This design was run with modified .lib files in place of the original ASAP7 PDK's. Gate delays, capacitances and power were changed (see the excerpt below), so these are not the results of the original ASAP7. The PDK's .lef, .gds and wire RC files are unchanged.

==> src/rtl/dmem_pkg.sv <==
// Shared encodings and constants for the data-memory arbiter.
package dmem_pkg;
   localparam int         ADDR_W_DEF   = 12;
   localparam int         BYTE_OFF_DEF = 2;
   localparam logic [3:0] BE_FULL      = 4'hF;

   typedef enum logic [1:0] {
      IDLE   = 2'd0,
      RMW_RD = 2'd1,
      RMW_WR = 2'd2
   } state_t;
endpackage

==> src/rtl/dmem_be_merge.sv <==
// Byte-lane merge for partial stores: lane i takes wdata when be[i] is set, else keeps the old word.
module dmem_be_merge (
   input  logic [31:0] i_old_word,
   input  logic [31:0] i_wdata,
   input  logic [3:0]  i_be,
   output logic [31:0] o_merged
);
   always_comb begin
      o_merged = i_old_word;
      for (int i = 0; i < 4; i++) begin
         if (i_be[i]) o_merged[8*i +: 8] = i_wdata[8*i +: 8];
      end
   end
endmodule

==> src/rtl/dmem_arbiter.sv <==
// Two-requester arbiter/sequencer for DATA_MEM with read-modify-write for partial stores.
// Build option: DMEM_ARB_RR_EN selects round-robin arbitration instead of fixed r0 priority.
//
//   state  | meaning
//   IDLE   | arbitrate; loads, full stores and be=0 stores complete here
//   RMW_RD | read the old word at the captured index
//   RMW_WR | write the merged word, respond next cycle
module dmem_arbiter
   import dmem_pkg::*;
#(
   parameter int ADDR_W   = ADDR_W_DEF,
   parameter int BYTE_OFF = BYTE_OFF_DEF
) (
   input  logic        clk,
   input  logic        rst_n,
   input  logic        r0_valid,
   output logic        r0_ready,
   input  logic        r0_we,
   input  logic [31:0] r0_addr,
   input  logic [31:0] r0_wdata,
   input  logic [3:0]  r0_be,
   output logic        r0_rsp_valid,
   output logic [31:0] r0_rdata,
   input  logic        r1_valid,
   output logic        r1_ready,
   input  logic        r1_we,
   input  logic [31:0] r1_addr,
   input  logic [31:0] r1_wdata,
   input  logic [3:0]  r1_be,
   output logic        r1_rsp_valid,
   output logic [31:0] r1_rdata,
   output logic        mem_write_en,
   output logic [31:0] mem_write_addr,
   output logic [31:0] mem_write_data,
   output logic [31:0] mem_read_addr,
   input  logic [31:0] mem_read_data
);
   state_t              r_state, w_state_nxt;
   logic                w_idle, w_gnt0, w_gnt1, w_gnt;
   logic [ADDR_W-1:0]   w_idx0, w_idx1, w_sel_idx, r_idx;
   logic                w_sel_we;
   logic [31:0]         w_sel_wdata, w_merged;
   logic [3:0]          w_sel_be;
   logic                r_id;
   logic [31:0]         r_wdata, r_old, r_rdata0, r_rdata1;
   logic [3:0]          r_be;
   logic [1:0]          r_rsp;
   logic                w_unused;

   assign w_idx0   = r0_addr[BYTE_OFF+ADDR_W-1:BYTE_OFF];
   assign w_idx1   = r1_addr[BYTE_OFF+ADDR_W-1:BYTE_OFF];
   assign w_unused = ^{r0_addr[31:BYTE_OFF+ADDR_W], r0_addr[BYTE_OFF-1:0],
                       r1_addr[31:BYTE_OFF+ADDR_W], r1_addr[BYTE_OFF-1:0]};

   // Grants are held off while reset is asserted so every output reads 0 in reset.
   assign w_idle = (r_state == IDLE) && rst_n;

`ifdef DMEM_ARB_RR_EN
   logic r_prio;  // 0: r0 wins a tie, 1: r1 wins a tie

   always_comb begin
      if (!r_prio) begin
         w_gnt0 = w_idle && r0_valid;
         w_gnt1 = w_idle && r1_valid && !r0_valid;
      end else begin
         w_gnt1 = w_idle && r1_valid;
         w_gnt0 = w_idle && r0_valid && !r1_valid;
      end
   end

   always_ff @(posedge clk or negedge rst_n) begin
      if (!rst_n)     r_prio <= 1'b0;
      else if (w_gnt) r_prio <= ~w_gnt1;
   end
`else
   assign w_gnt0 = w_idle && r0_valid;
   assign w_gnt1 = w_idle && r1_valid && !r0_valid;
`endif

   assign w_gnt       = w_gnt0 || w_gnt1;
   assign r0_ready    = w_gnt0;
   assign r1_ready    = w_gnt1;
   assign w_sel_idx   = w_gnt1 ? w_idx1   : w_idx0;
   assign w_sel_we    = w_gnt1 ? r1_we    : r0_we;
   assign w_sel_wdata = w_gnt1 ? r1_wdata : r0_wdata;
   assign w_sel_be    = w_gnt1 ? r1_be    : r0_be;

   dmem_be_merge u_merge (
      .i_old_word (r_old),
      .i_wdata    (r_wdata),
      .i_be       (r_be),
      .o_merged   (w_merged)
   );

   always_ff @(posedge clk or negedge rst_n) begin
      if (!rst_n) r_state <= IDLE;
      else        r_state <= w_state_nxt;
   end

   always_comb begin
      w_state_nxt    = r_state;
      mem_write_en   = 1'b0;
      mem_write_addr = '0;
      mem_write_data = '0;
      mem_read_addr  = '0;
      case (r_state)
         IDLE: begin
            if (w_gnt) begin
               mem_read_addr = 32'(w_sel_idx);
               if (w_sel_we && w_sel_be == BE_FULL) begin
                  mem_write_en   = 1'b1;
                  mem_write_addr = 32'(w_sel_idx);
                  mem_write_data = w_sel_wdata;
               end else if (w_sel_we && w_sel_be != 4'h0) begin
                  w_state_nxt = RMW_RD;
               end
            end
         end
         RMW_RD: begin
            mem_read_addr = 32'(r_idx);
            w_state_nxt   = RMW_WR;
         end
         RMW_WR: begin
            mem_write_en   = 1'b1;
            mem_write_addr = 32'(r_idx);
            mem_write_data = w_merged;
            w_state_nxt    = IDLE;
         end
         default: w_state_nxt = IDLE;
      endcase
   end

   always_ff @(posedge clk or negedge rst_n) begin
      if (!rst_n) begin
         r_rsp    <= '0;
         r_rdata0 <= '0;
         r_rdata1 <= '0;
         r_id     <= 1'b0;
         r_idx    <= '0;
         r_wdata  <= '0;
         r_be     <= '0;
         r_old    <= '0;
      end else begin
         r_rsp <= '0;
         if (r_state == RMW_RD) r_old <= mem_read_data;
         if (r_state == RMW_WR) r_rsp[r_id] <= 1'b1;
         if (w_gnt) begin
            if (!w_sel_we) begin
               r_rsp[w_gnt1] <= 1'b1;
               if (w_gnt1) r_rdata1 <= mem_read_data;
               else        r_rdata0 <= mem_read_data;
            end else if (w_sel_be == BE_FULL || w_sel_be == 4'h0) begin
               r_rsp[w_gnt1] <= 1'b1;
            end else begin
               r_id    <= w_gnt1;
               r_idx   <= w_sel_idx;
               r_wdata <= w_sel_wdata;
               r_be    <= w_sel_be;
            end
         end
      end
   end

   assign r0_rsp_valid = r_rsp[0];
   assign r1_rsp_valid = r_rsp[1];
   assign r0_rdata     = r_rdata0;
   assign r1_rdata     = r_rdata1;
endmodule

==> config.mk <==
export PLATFORM = asap7
export DESIGN_NAME = dmem_arbiter
export DESIGN_NICKNAME = d
export VERILOG_FILES = /design/src/rtl/dmem_pkg.sv /design/src/rtl/dmem_be_merge.sv /design/src/rtl/dmem_arbiter.sv
export SDC_FILE = /design/constraint.sdc
export NUM_CORES = 1
export LEC_CHECK = 0
export BC_NLDM_LIB_FILES = /design/modified/asap7sc7p5t_AO_RVT_FF_nldm_211120.lib /design/modified/asap7sc7p5t_INVBUF_RVT_FF_nldm_220122.lib /design/modified/asap7sc7p5t_OA_RVT_FF_nldm_211120.lib /design/modified/asap7sc7p5t_SIMPLE_RVT_FF_nldm_211120.lib /design/modified/asap7sc7p5t_SEQ_RVT_FF_nldm_220123.lib
export BUFFER_PORTS_ARGS = -buffer_cell BUFx4_ASAP7_75t_R
export CORE_MARGIN = 1
export CORE_UTILIZATION = 45
export CORNER = BC
export DETAILED_ROUTE_END_ITERATION = 7
export PLACE_DENSITY = 0.83
export RECOVER_POWER = 50
export SLEW_MARGIN = 20
export SYNTH_ARGS = -nofsm -noshare
export SYNTH_HDL_FRONTEND = slang
export SYNTH_SLANG_ARGS = --single-unit
==> constraint.sdc <==
# times in ps, capacitances in fF
create_clock -name clk -period 350 [get_ports clk]
set_clock_uncertainty 5 [all_clocks]
set_input_delay 52.5 -clock clk [delete_from_list [all_inputs] [get_ports clk]]
set_output_delay 52.5 -clock clk [all_outputs]
set_load 1 [all_outputs]
==> asap7_excerpts/config.mk <==
# Some lines of asap7/config.mk
# A value set with ?= is a default, which the design's own settings replace.
export DONT_USE_CELLS          = *x1p*_ASAP7* *xp*_ASAP7*
export DONT_USE_CELLS          += SDF* ICG*
export MIN_ROUTING_LAYER       ?= M2
export MIN_CLK_ROUTING_LAYER   ?= M4
export MAX_ROUTING_LAYER       ?= M7
==> asap7_excerpts/tech.lef <==
# Some lines of asap7/lef/asap7_tech_1x_201209.lef
LAYER M1
  TYPE ROUTING ;
  DIRECTION VERTICAL ;
  PITCH 0.036 ;
  WIDTH 0.018 ;
END M1
LAYER M2
  TYPE ROUTING ;
  DIRECTION HORIZONTAL ;
  WIDTH 0.018 ;
  PITCH 0.045 0.036 ;
END M2
LAYER M3
  TYPE ROUTING ;
  DIRECTION VERTICAL ;
  PITCH 0.036 ;
  WIDTH 0.018 ;
END M3
LAYER M4
  TYPE ROUTING ;
  DIRECTION HORIZONTAL ;
  PITCH 0.048 ;
  WIDTH 0.024 ;
END M4
LAYER M5
  TYPE ROUTING ;
  DIRECTION VERTICAL ;
  PITCH 0.048 ;
  WIDTH 0.024 ;
END M5
LAYER M6
  TYPE ROUTING ;
  DIRECTION HORIZONTAL ;
  PITCH 0.064 ;
  WIDTH 0.032 ;
END M6
LAYER M7
  TYPE ROUTING ;
  DIRECTION VERTICAL ;
  PITCH 0.064 ;
  WIDTH 0.032 ;
  TYPE ROUTING ;
  DIRECTION VERTICAL ;
END M7
# Some lines of asap7/lef/asap7sc7p5t_28_R_1x_220121a.lef
SITE asap7sc7p5t
  CLASS CORE ;
  SIZE 0.054 BY 0.270 ;
END asap7sc7p5t
==> asap7_excerpts/setRC.tcl <==
# Some lines of asap7/setRC.tcl
# Resistance in kohm and capacitance in fF, per um of wire. Final timing uses extracted values instead.
set_layer_rc -layer M2 -resistance 4.62311E-02 -capacitance 1.84542E-01
set_layer_rc -layer M3 -resistance 3.63251E-02 -capacitance 1.53955E-01
set_layer_rc -layer M4 -resistance 2.03083E-02 -capacitance 1.89434E-01
set_layer_rc -layer M5 -resistance 1.93005E-02 -capacitance 1.71593E-01
set_layer_rc -layer M6 -resistance 1.18619E-02 -capacitance 1.76146E-01
set_layer_rc -layer M7 -resistance 1.25311E-02 -capacitance 1.47030E-01
set_wire_rc -signal -resistance 3.23151E-02 -capacitance 1.73323E-01
set_wire_rc -clock -resistance 5.13971E-02 -capacitance 1.44549E-01
==> asap7_excerpts/modified/cells.lib <==
/* modified .lib: these are not the original PDK's values */
/* Excerpt of the modified library that the flow read. Cells: for some kinds of gate, the type with
   the most total area after synthesis. Some cells of the worst setup path after layout are
   included. Delay tables are given for some arcs of that path, cut to the rows and columns near its
   slews and loads. Further tables are examples, with their first few index points only. All files
   have the units and conditions of the first. Everything else is left out. */
/* /design/modified/asap7sc7p5t_AO_RVT_FF_nldm_211120.lib (modified) */
library (asap7sc7p5t_AO_RVT_FF_nldm_211120) {
  delay_model : table_lookup;
  capacitive_load_unit (1,ff);
  leakage_power_unit : "1pW";
  time_unit : "1ps";
  voltage_unit : "1V";
  nom_voltage : 0.77;
  lu_table_template (delay_template_7x7_x1) {
    variable_1 : input_net_transition;
    variable_2 : total_output_net_capacitance;
  }
  power_lut_template (power_template_7x7_x1) {
    variable_1 : input_transition_time;
    variable_2 : total_output_net_capacitance;
  }
  cell (AO21x1_ASAP7_75t_R) {
    area : 0.08748;
    leakage_power () {
      value : 47.5688;
    }
    pin (Y) {
      direction : output;
      function : "(A1 * A2) + (B)";
      timing () {
        related_pin : "A2";
        timing_sense : positive_unate;
        timing_type : combinational;
        cell_fall (delay_template_7x7_x1) {
          index_1 ("10, 20");
          index_2 ("0.72, 1.44");
          values ( \
            "8.04319, 9.21083", \
            "9.44509, 10.6291" \
          );
        }
      }
      internal_power () {
        related_pin : "B";
        when : "(!A1 * !A2)";
        rise_power (power_template_7x7_x1) {
          index_1 ("5, 10, 20");
          index_2 ("0.72, 1.44, 2.88");
          values ( \
            "0.205529, 0.215198, 0.223583", \
            "0.19566, 0.203617, 0.212296", \
            "0.189882, 0.197094, 0.20626" \
          );
        }
      }
    }
    pin (A1) {
      direction : input;
      capacitance : 0.700609;
    }
    pin (A2) {
      direction : input;
      capacitance : 0.716615;
    }
    pin (B) {
      direction : input;
      capacitance : 0.716943;
    }
  }
}
/* /design/modified/asap7sc7p5t_INVBUF_RVT_FF_nldm_220122.lib (modified) */
library (asap7sc7p5t_INVBUF_RVT_FF_nldm_211120) {
  lu_table_template (delay_template_7x7_x1) {
    variable_1 : input_net_transition;
    variable_2 : total_output_net_capacitance;
  }
  cell (BUFx2_ASAP7_75t_R) {
    area : 0.0729;
    leakage_power () {
      value : 78.2807;
    }
    pin (Y) {
      direction : output;
      function : "A";
    }
    pin (A) {
      direction : input;
      capacitance : 0.796318;
    }
  }
  cell (BUFx4_ASAP7_75t_R) {
    area : 0.10206;
    pin (Y) {
      direction : output;
      function : "A";
      timing () {
        related_pin : "A";
        timing_sense : positive_unate;
        timing_type : combinational;
        cell_fall (delay_template_7x7_x1) {
          index_1 ("5, 10");
          index_2 ("2.88, 5.76, 11.52");
          values ( \
            "16.1052, 18.2855, 21.9054", \
            "17.385, 19.6053, 23.2382" \
          );
        }
      }
    }
    pin (A) {
      direction : input;
      capacitance : 0.803113;
    }
  }
  cell (INVx1_ASAP7_75t_R) {
    area : 0.04374;
    leakage_power () {
      value : 15.6558;
    }
    pin (Y) {
      direction : output;
      function : "!A";
    }
    pin (A) {
      direction : input;
      capacitance : 0.799948;
    }
  }
  cell (INVx2_ASAP7_75t_R) {
    area : 0.05832;
    pin (Y) {
      direction : output;
      function : "!A";
      timing () {
        related_pin : "A";
        timing_sense : negative_unate;
        timing_type : combinational;
        cell_fall (delay_template_7x7_x1) {
          index_1 ("40, 80");
          index_2 ("23.04, 46.08");
          values ( \
            "23.2863, 38.3702", \
            "30.1154, 45.7395" \
          );
        }
      }
    }
    pin (A) {
      direction : input;
      capacitance : 1.54493;
    }
  }
}
/* /design/modified/asap7sc7p5t_OA_RVT_FF_nldm_211120.lib (modified) */
library (asap7sc7p5t_OA_RVT_FF_nldm_211120) {
  lu_table_template (delay_template_7x7_x1) {
    variable_1 : input_net_transition;
    variable_2 : total_output_net_capacitance;
  }
  cell (OA211x2_ASAP7_75t_R) {
    area : 0.11664;
    leakage_power () {
      value : 106.574;
    }
    pin (Y) {
      direction : output;
      function : "(A1 * B * C) + (A2 * B * C)";
      timing () {
        related_pin : "A1";
        timing_sense : positive_unate;
        timing_type : combinational;
        cell_rise (delay_template_7x7_x1) {
          index_1 ("5, 10");
          index_2 ("1.44, 2.88");
          values ( \
            "18.1975, 20.9089", \
            "19.532, 22.1534" \
          );
        }
      }
    }
    pin (A1) {
      direction : input;
      capacitance : 0.530343;
    }
    pin (A2) {
      direction : input;
      capacitance : 0.559011;
    }
    pin (B) {
      direction : input;
      capacitance : 0.428277;
    }
    pin (C) {
      direction : input;
      capacitance : 0.438316;
    }
  }
}
/* /design/modified/asap7sc7p5t_SIMPLE_RVT_FF_nldm_211120.lib (modified) */
library (asap7sc7p5t_SIMPLE_RVT_FF_nldm_250407) {
  lu_table_template (delay_template_7x7) {
    variable_1 : input_net_transition;
    variable_2 : total_output_net_capacitance;
  }
  power_lut_template (power_template_7x7) {
    variable_1 : input_transition_time;
    variable_2 : total_output_net_capacitance;
  }
  cell (AND2x2_ASAP7_75t_R) {
    area : 0.08748;
    pin (Y) {
      direction : output;
      function : "(A * B)";
      timing () {
        related_pin : "B";
        timing_sense : positive_unate;
        timing_type : combinational;
        cell_fall (delay_template_7x7) {
          index_1 ("40, 80, 160");
          index_2 ("1.44, 2.88, 5.76");
          values ( \
            "15.3267, 16.8666, 19.4261", \
            "19.747, 21.4064, 24.0992", \
            "26.0876, 27.954, 30.8126" \
          );
        }
      }
    }
    pin (A) {
      direction : input;
      capacitance : 0.554216;
    }
    pin (B) {
      direction : input;
      capacitance : 0.565471;
    }
  }
  cell (AND4x1_ASAP7_75t_R) {
    area : 0.10206;
    cell_leakage_power : 31.033;
    leakage_power () {
      value : 31.033;
    }
    pin (Y) {
      direction : output;
      function : "(A * B * C * D)";
    }
    pin (A) {
      direction : input;
      capacitance : 0.644438;
    }
    pin (B) {
      direction : input;
      capacitance : 0.601582;
    }
    pin (C) {
      direction : input;
      capacitance : 0.599869;
    }
    pin (D) {
      direction : input;
      capacitance : 0.617455;
    }
  }
  cell (NAND2x1_ASAP7_75t_R) {
    area : 0.08748;
    cell_leakage_power : 65.7205;
    leakage_power () {
      value : 65.7205;
    }
    pin (Y) {
      direction : output;
      function : "(!A) + (!B)";
    }
    pin (A) {
      direction : input;
      capacitance : 1.32715;
    }
    pin (B) {
      direction : input;
      capacitance : 1.32908;
    }
  }
  cell (NAND3x2_ASAP7_75t_R) {
    area : 0.2916;
    pin (Y) {
      direction : output;
      function : "(!A) + (!B) + (!C)";
      timing () {
        related_pin : "C";
        timing_sense : negative_unate;
        timing_type : combinational;
        cell_rise (delay_template_7x7) {
          index_1 ("20, 40, 80");
          index_2 ("2.88, 5.76");
          values ( \
            "14.7226, 18.0412", \
            "19.6148, 23.489", \
            "26.8232, 31.759" \
          );
        }
      }
    }
    pin (A) {
      direction : input;
      capacitance : 3.55605;
    }
    pin (B) {
      direction : input;
      capacitance : 3.46976;
    }
    pin (C) {
      direction : input;
      capacitance : 3.21928;
    }
  }
  cell (NOR2x1_ASAP7_75t_R) {
    area : 0.08748;
    cell_leakage_power : 27.5237;
    leakage_power () {
      value : 27.5237;
    }
    pin (Y) {
      direction : output;
      function : "(!A * !B)";
      timing () {
        related_pin : "A";
        timing_sense : negative_unate;
        timing_type : combinational;
        cell_rise (delay_template_7x7) {
          index_1 ("5, 10");
          index_2 ("0.72, 1.44, 2.88");
          values ( \
            "6.0407, 7.72253, 11.012", \
            "7.12574, 8.86125, 12.1671" \
          );
        }
      }
      internal_power () {
        related_pin : "B";
        rise_power (power_template_7x7) {
          index_1 ("5, 10");
          index_2 ("0.72, 1.44");
          values ( \
            "0.617744, 0.63202", \
            "0.601871, 0.61371" \
          );
        }
      }
    }
    pin (A) {
      direction : input;
      capacitance : 1.31822;
    }
    pin (B) {
      direction : input;
      capacitance : 1.33607;
    }
  }
  cell (OR3x2_ASAP7_75t_R) {
    area : 0.10206;
    pin (Y) {
      direction : output;
      function : "(A) + (B) + (C)";
      timing () {
        related_pin : "C";
        timing_sense : positive_unate;
        timing_type : combinational;
        cell_rise (delay_template_7x7) {
          index_1 ("10, 20, 40, 80");
          index_2 ("5.76, 11.52, 23.04");
          values ( \
            "14.8737, 20.5348, 31.6962", \
            "16.8734, 22.5347, 33.7038", \
            "19.6469, 25.3409, 36.5151", \
            "23.1956, 28.8638, 40.0554" \
          );
        }
      }
    }
    pin (A) {
      direction : input;
      capacitance : 0.582568;
    }
    pin (B) {
      direction : input;
      capacitance : 0.545689;
    }
    pin (C) {
      direction : input;
      capacitance : 0.572633;
    }
  }
  cell (OR4x1_ASAP7_75t_R) {
    area : 0.10206;
    cell_leakage_power : 47.8031;
    leakage_power () {
      value : 47.8031;
    }
    pin (Y) {
      direction : output;
      function : "(A) + (B) + (C) + (D)";
    }
    pin (A) {
      direction : input;
      capacitance : 0.584668;
    }
    pin (B) {
      direction : input;
      capacitance : 0.546144;
    }
    pin (C) {
      direction : input;
      capacitance : 0.544977;
    }
    pin (D) {
      direction : input;
      capacitance : 0.561094;
    }
  }
  cell (TIEHIx1_ASAP7_75t_R) {
    area : 0.04374;
    cell_leakage_power : 0.406478;
    leakage_power () {
      value : 0.406478;
    }
    pin (H) {
      direction : output;
      function : "1";
    }
  }
}
/* /design/modified/asap7sc7p5t_SEQ_RVT_FF_nldm_220123.lib (modified) */
library (asap7sc7p5t_SEQ_RVT_FF_nldm_220123) {
  lu_table_template (delay_template_7x7) {
    variable_1 : input_net_transition;
    variable_2 : total_output_net_capacitance;
  }
  power_lut_template (passive_power_template_7x1) {
    variable_1 : input_transition_time;
  }
  cell (DFFASRHQNx1_ASAP7_75t_R) {
    area : 0.37908;
    leakage_power () {
      value : 89.6154;
    }
    pin (QN) {
      direction : output;
      function : "IQN";
      timing () {
        related_pin : "CLK";
        timing_sense : non_unate;
        timing_type : rising_edge;
        cell_rise (delay_template_7x7) {
          index_1 ("5, 10, 20");
          index_2 ("0.72, 1.44, 2.88");
          values ( \
            "23.6441, 25.9045, 29.6355", \
            "24.6138, 26.8806, 30.6134", \
            "26.3468, 28.6139, 32.3463" \
          );
        }
      }
    }
    pin (CLK) {
      direction : input;
      capacitance : 0.467931;
      internal_power () {
        when : "(!D * !RESETN * !SETN * !QN)";
        rise_power (passive_power_template_7x1) {
          index_1 ("5, 10");
          values ( \
            "0.438195, 0.431855" \
          );
        }
      }
    }
    pin (D) {
      direction : input;
      capacitance : 0.579789;
    }
    pin (RESETN) {
      direction : input;
      capacitance : 0.746705;
    }
    pin (SETN) {
      direction : input;
      capacitance : 1.08295;
    }
    ff (IQN,IQNN) {
      clear : "!SETN";
      clocked_on : "CLK";
      next_state : "!D";
      preset : "!RESETN";
    }
  }
}
Results with the modified .lib:
* Word level (Yosys, flattened, before mapping)
Index checks and enable logic that the tools add are counted.
** Word-level totals
- Bits in registers :: 149
- Input bits :: 174
- Output and inout port bits :: 165
- Word-level logic and storage cells :: 72
** Operators by class
- Magnitude comparators :: 4
- Equality and inequality tests :: 6
- Mux-type cells :: 31
- Bitwise logic cells :: 4
- Reductions and logical operators :: 18
** Operators with widths (count)
- two-way mux 32 bit :: 3
- case mux 32 bit (2 select lines) :: 1
- two-way mux 12 bit :: 4
- case mux 12 bit (2 select lines) :: 2
- two-way mux 8 bit :: 4
- two-way mux 2 bit :: 7
- AND reduction 3 bit :: 4
- logical AND 1 bit :: 8
- two-way mux 1 bit :: 5
- == test 4 bit, second input constant :: 1
- zero test 4 bit :: 1
- less-than comparator 1 x 2 -> 1 bit, second input constant :: 2
- two-way mux 4 bit :: 1
- inequality test 2 bit, second input constant :: 2
- case mux 2 bit (2 select lines) :: 1
- nonzero test 4 bit :: 1
- inverter 1 bit :: 3
- demux 1 bit (select 1 bit) :: 2
- == test 2 x 1 -> 1 bit, second input constant :: 1
- == test 2 bit, second input constant :: 1
- >= comparator 1 bit, second input constant :: 2
- zero test 2 bit :: 1
- logical OR 1 bit :: 2
- inequality test 2 x 1 -> 1 bit, second input constant :: 1
- 3 further kinds :: 3

* Depth between registers and ports, before layout
- Word-level depth :: 12
- Mapped depth :: 9
- Mapped depth without buffers :: 6

* Modules after synthesis
From an unflattened synthesis, not the netlist that was laid out.
** Second synthesis, totals
- Cells, all modules :: 943
- Area total of the unflattened synthesis :: 128.523 um2
** By module, submodules not included
- dmem_arbiter :: instances 1, cells each 875, area each 122.224 um2, seq. area each 56.483 um2
- dmem_be_merge :: instances 1, cells each 68, area each 6.299 um2, seq. area each 0.000 um2

* Worst setup path before layout
OpenSTA, ideal clock, no wires.
- Path kind :: input-to-output
- Start :: input r0_valid
- End :: output mem_write_addr[0]
- Data arrival time :: 167.3 ps
- Required time :: 292.5 ps
- Path slack :: 125.2 ps
- Cell stages on the path :: 8
- Buffers on the path :: 3
- Path through :: BUFx2 > INVx1 > AND3x1 > OA21x2 > BUFx6f > NAND2x1 > BUFx2 > OAI22x1
** Between the ends
- Cells in the longest elaborated chain, start to end :: 8
- Elaborated cells on any way between the ends :: 12
- Those cells by class :: eq/ne: 1; mux: 6; reduce/logical: 5
** Ends and longest elaborated chain
- from (decl) :: RTL line dmem_arbiter.sv:16 : input logic r0_valid,
- zero test 1 bit :: RTL line dmem_arbiter.sv:77 : assign w_gnt1 = w_idle && r1_valid && !r0_valid;
- logical AND 1 bit :: RTL line dmem_arbiter.sv:77
- two-way mux 4 bit :: RTL line dmem_arbiter.sv:86 : assign w_sel_be = w_gnt1 ? r1_be : r0_be;
- == test 4 bit :: RTL line dmem_arbiter.sv:110 : if (w_sel_we && w_sel_be == BE_FULL) begin
- logical AND 1 bit :: RTL line dmem_arbiter.sv:110
- two-way mux 12 bit :: RTL line dmem_arbiter.sv:110
- two-way mux 12 bit (*) :: RTL line dmem_arbiter.sv:108 : if (w_gnt) begin
- case mux 12 bit (2 select lines) (*) :: RTL line dmem_arbiter.sv:106 : case (r_state)
- to (decl) :: RTL line dmem_arbiter.sv:33 : output logic [31:0] mem_write_addr,
Mark *: on every way between the ends. The rest lies on a longest branch, timed or not.

* Final worst setup path
- Start :: input rst_n
- End :: output mem_write_data[22]
** Between the ends
- Cells in the longest elaborated chain, start to end :: 9
- Elaborated cells on any way between the ends :: 13
- Those cells by class :: eq/ne: 1; mux: 6; reduce/logical: 6
** Ends and longest elaborated chain
- from (decl) :: RTL line dmem_arbiter.sv:15 : input logic rst_n,
- logical AND 1 bit (*) :: RTL line dmem_arbiter.sv:56 : assign w_idle = (r_state == IDLE) && rst_n;
- logical AND 1 bit (2 in a row) :: RTL line dmem_arbiter.sv:77
- two-way mux 4 bit :: RTL line dmem_arbiter.sv:86
- == test 4 bit :: RTL line dmem_arbiter.sv:110
- logical AND 1 bit :: RTL line dmem_arbiter.sv:110
- two-way mux 32 bit :: RTL line dmem_arbiter.sv:110
- two-way mux 32 bit (*) :: RTL line dmem_arbiter.sv:108
- case mux 32 bit (2 select lines) (*) :: RTL line dmem_arbiter.sv:106
- to (decl) :: RTL line dmem_arbiter.sv:34 : output logic [31:0] mem_write_data,
Marked as above.

* Cells and area after synthesis, for the excerpt's cell types
** Cells by type
- DFFASRHQNx1 :: count 149, area 56.483 um2
- AO21x1 :: count 162, area 14.172 um2
- NOR2x1 :: count 94, area 8.223 um2
- BUFx2 :: count 98, area 7.144 um2
- INVx1 :: count 106, area 4.636 um2
- OA211x2 :: count 32, area 3.732 um2
- AND4x1 :: count 32, area 3.266 um2
- AND2x2 :: count 37, area 3.237 um2
- NAND2x1 :: count 36, area 3.149 um2
- OR4x1 :: count 8, area 0.816 um2
- NAND3x2 :: count 2, area 0.583 um2
- OR3x2 :: count 1, area 0.102 um2
- INVx2 :: count 1, area 0.058 um2
- TIEHIx1 :: count 1, area 0.044 um2
- types not in the excerpt (13) :: count 149, area 20.966 um2
- total :: count 908, area 126.613 um2

* Slew, load and delay along the final worst setup path
Extracted parasitics: loads include the wires, and delays are computed at the effective capacitance, not at the whole load.
** Launch
- Path kind :: input-to-output
- Arrival at the input port :: 52.5 ps
** Arcs
- BUFx2 :: timing arc A->Y, transitions fall->fall, wire delay to the input 0.1 ps, slew at the input 0.2 ps, fanout 1, load capacitance 0.85 fF, cell delay 9.3 ps, output arrival 61.8 ps
- BUFx2 :: timing arc A->Y, transitions fall->fall, wire delay to the input 0.1 ps, slew at the input 4.6 ps, fanout 22, load capacitance 24.24 fF, cell delay 25.2 ps, output arrival 87.0 ps
- NAND3x2 :: timing arc C->Y, transitions fall->rise, wire delay to the input 13.5 ps, slew at the input 73.2 ps, fanout 8, load capacitance 5.34 fF, cell delay 29.5 ps, output arrival 130.0 ps
- OR3x2 :: timing arc C->Y, transitions rise->rise, wire delay to the input 0.6 ps, slew at the input 31.8 ps, fanout 19, load capacitance 20.84 fF, cell delay 31.1 ps, output arrival 161.8 ps
- INVx2 :: timing arc A->Y, transitions rise->fall, wire delay to the input 2.0 ps, slew at the input 51.6 ps, fanout 40, load capacitance 34.13 fF, cell delay 29.3 ps, output arrival 193.1 ps
- AND2x2 :: timing arc B->Y, transitions fall->fall, wire delay to the input 6.7 ps, slew at the input 60.2 ps, fanout 1, load capacitance 0.78 fF, cell delay 16.8 ps, output arrival 216.6 ps
- AO21x1 :: timing arc B->Y, transitions fall->fall, wire delay to the input 0.1 ps, slew at the input 4.8 ps, fanout 2, load capacitance 2.73 fF, cell delay 10.7 ps, output arrival 227.4 ps
- AO21x1 :: timing arc A2->Y, transitions fall->fall, wire delay to the input 0.8 ps, slew at the input 10.3 ps, fanout 1, load capacitance 0.91 fF, cell delay 8.4 ps, output arrival 236.6 ps
- BUFx4 :: timing arc A->Y, transitions fall->fall, wire delay to the input 0.1 ps, slew at the input 5.1 ps, fanout 1, load capacitance 1.90 fF, cell delay 15.3 ps, output arrival 251.9 ps
** At the end point
- Data arrival time :: 252.4 ps
- Required time :: 292.5 ps
- Path slack :: 40.1 ps

Results with the modified .lib:
==> metrics.md <==
| Metric | Value |
|---|---|
| Total vias in the final route | 9833 |
| Ys Warns | 1 |
| Top cell type's share of synthesized area | 0.4461 |
| Initial Utilization | 0.4592 |
| DIE HEIGHT | around 19 um |
| Post-Syn Area | ~130 sq um |
| Clock Path Buffers | 2 |
| Yosys reg bits | around 150 |
| Top cells by instance count after synthesis | AO21x1, DFFASRHQNx1, INVx1 |
| Input/output buffers | about 260 |
| Global route overflow | 0 |
| DRT iter0 DRCs | 222 |
| GRT Util Overall | 0.1040 |
| Drt drc | 0 |
| Leading area contributor after synthesis | DFFASRHQNx1 |
| Final cell count without fillers | 1429 |
| Synth top area cells | DFFASRHQNx1, AO21x1, NOR2x1 |
| Worst-Margin Slew | 395.1 ps |
| Relative slew slack | -0.2348 |
| Worst VDD drop | 5.394 mV |
| Most frequent cell after synthesis | AO21x1 |
| Area Overhead vs Synth | 29.85% |
| Req. time, crit path | 293 ps |
| Cells after synthesis | 908 |
| Min Hold Slack | 2.544 ps |
| # setup viols final | 0 |
| Avg WL per Cell | approximately 2.2 um |
| Vias in the first global route | 8967 |
| TritonCTS clock tree | done |
| Synth Area per Inst | 0.1394 sq um |
| CP peak stage delay | 31 ps |
| TritonRoute pass-1 iters | 4 |
| Final instance area | roughly 160 sq um |
| Post-route worst setup slack | 40.10 ps |
| Die width | between 15 and 20 um |
| Die area | 352.4 sq um |
| Top Ports | around 340 |
| Root Driver | BUFx4 |
| Vias per cell | 6.881 |
| Num CTS Buffers | 17 |
| Critical path, cell by cell | BUFx2 > BUFx2 > NAND3x2 > OR3x2 > INVx2 > AND2x2 > AO21x1 > AO21x1 > BUFx4 |
| Tmin final | 309.9 ps |
| Distinct cells, synth | 27 |
| Power per cell area | 19410 nW/um^2 |
| Cell Rows | 61 |
| Worst-Skew Late Latency | 58 ps |
| Setup bufs post-CTS | 0 |
| First-pass GRT wire length | 4.620 mm |
| N_diodes | 0 |
| Nets | 1468 |
| Worst path slowest cell | OR3x2 |
| Ys flop type | DFFASRHQNx1 |
| Design Power | 3.192 mW |
| Fin. max-slew vios | 131 |
| Max Cap Viol | 1 |
| Asr flop ratio synth | 1.000 |
| Largest net degree at the start of global routing | 131 |
| Worst Setup Path Type | in -> out |
| P_leak | ~60 nW |
| Max Freq | approximately 3200 MHz |
| Setup TNS | 0 ps |
| Antenna Nets Post-Route | 0 |
| H-tree depth | 4 |
| Core ar. | 275.7 sq um |
| Final period util | 0.8854 |
| Core Util, Final | 0.5963 |
| Share of cells above drive strength 1 | 0.3573 |
| DP Worst Slack | ~33 ps |
| Worst endpoint data arrival time | ~250 ps |
| Sequential element share of the synthesized area | 0.4461 |
| Crit start category | primary input |
| Critical Path Source | rst_n |
| Placed cell count | around 1400 |
| Post-DP Area | approximately 160 sq um |
| Post-Route WL | about 3.1 mm |
| Gp weighted congestion | between 0.5 and 0.6 |
| DP HPWL | 2.231 mm |
| Worst Path Max Fanout | 40 |
| CTS clock-pin slew for the worst setup and hold paths | 11 ps |
| Final Hold Fails | 0 |
| Hold Crit Class | in -> reg |
| RSZ-0062 raised after global routing | false |
| Worst setup EP type | output pin |
| Hold path start | mem_read_data[29] |
| Violated checks | capacitance limit, slew limit |
| Status | finished, violations left |
| Fill cells | 1404 |
| Clock sinks | 149 |
| FF-to-FF Start | r_state[0] |
-- state kept, by name, indices dropped and copies added (netlist names) --
signal / flops
r0_rdata: 32
r1_rdata: 32
r_old: 32
r_wdata: 32
r_idx: 12
r_be: 4
r_rsp: 2
r_state: 2
r_id: 1
-- cells in the final DEF (no fill, tap or decap), drive strengths merged, types with 36 or more instances in the layout --
| master | count |
|---|---|
| AND2 | 37 |
| TIELO | 40 |
| NOR2 | 95 |
| AO21 | 162 |
| OA21 | 36 |
| BUF | 317 |
| NAND2 | 36 |
| TIEHI | 149 |
| DFFASRHQN | 149 |
| INV | 115 |
-- area by class of cell --
| type | count | area, sq um | area share |
|---|---|---|---|
| multi-input cells | 537 | 56.69 | 0.3448 |
| flip-flops and latches | 149 | 56.48 | 0.3436 |
| repair buffers | 293 | 29.31 | 0.1783 |
| tie cells | 189 | 8.267 | 0.05028 |
| clock buffers | 24 | 4.724 | 0.02873 |
| inverters | 107 | 4.695 | 0.02856 |
| well taps | 122 | 3.558 | 0.02164 |
| clock inverters | 8 | 0.6853 | 0.004168 |
-- cells by family (layout without fill, tap and decap cells) --
logic type	Yosys count	after routing	share of synthesized area
AO/OA/AOI/OAI	322	322	0.2902
buffers and inverters	220	432	0.1055
flip-flops	149	149	0.4461
other	2	189	0.0006909
AND/OR/NAND/NOR	215	215	0.1575
-- per-layer routing --
metal  routed length [um]  global-route usage  vias to the layer above
M1                      -                   -                     3597
M2                   1069              0.2368                     5278
M3                   1418              0.2016                      785
M4                    441             0.04119                      171
M5                    162             0.03451                        2
M6                      0                   0                        0
M7                      0                   0                        -
-- power breakdown --
group | internal [mW] | total (mW) | switching [mW]
sequential | 1.06 | 1.24 | 0.177
combinational | 0.709 | 1.04 | 0.334
clock | 0.630 | 0.913 | 0.283
total | 2.40 | 3.19 | 0.794
-- worst paths after layout --
| kind | endpoint | slack, ps | cells after the start |
|---|---|---|---|
| max | mem_write_data[22] | 40 | 9 |
| min | r0_rdata[29] | 3 | 2 |
| max reg2reg | r_wdata[23] | 77 | 7 |
| min reg2reg | r_rsp[0] | 20 | 1 |
| max in group asynchronous | r_old[27] | 117 | 3 |
| min in group asynchronous | r0_rdata[7] | 10 | 2 |
-- repair_timing --
action,in CTS,in global routing
endpoints found under the hold margin,6,33
hold buffers,4,15
gates resized for setup,0,0
-- critical path, delay by kind of cell --
kind / cells / cell delay, ps
compound gates: 2 / 19
buf+inv: 4 / 79
simple gates: 3 / 77
Power figures use the tool's default switching activity.
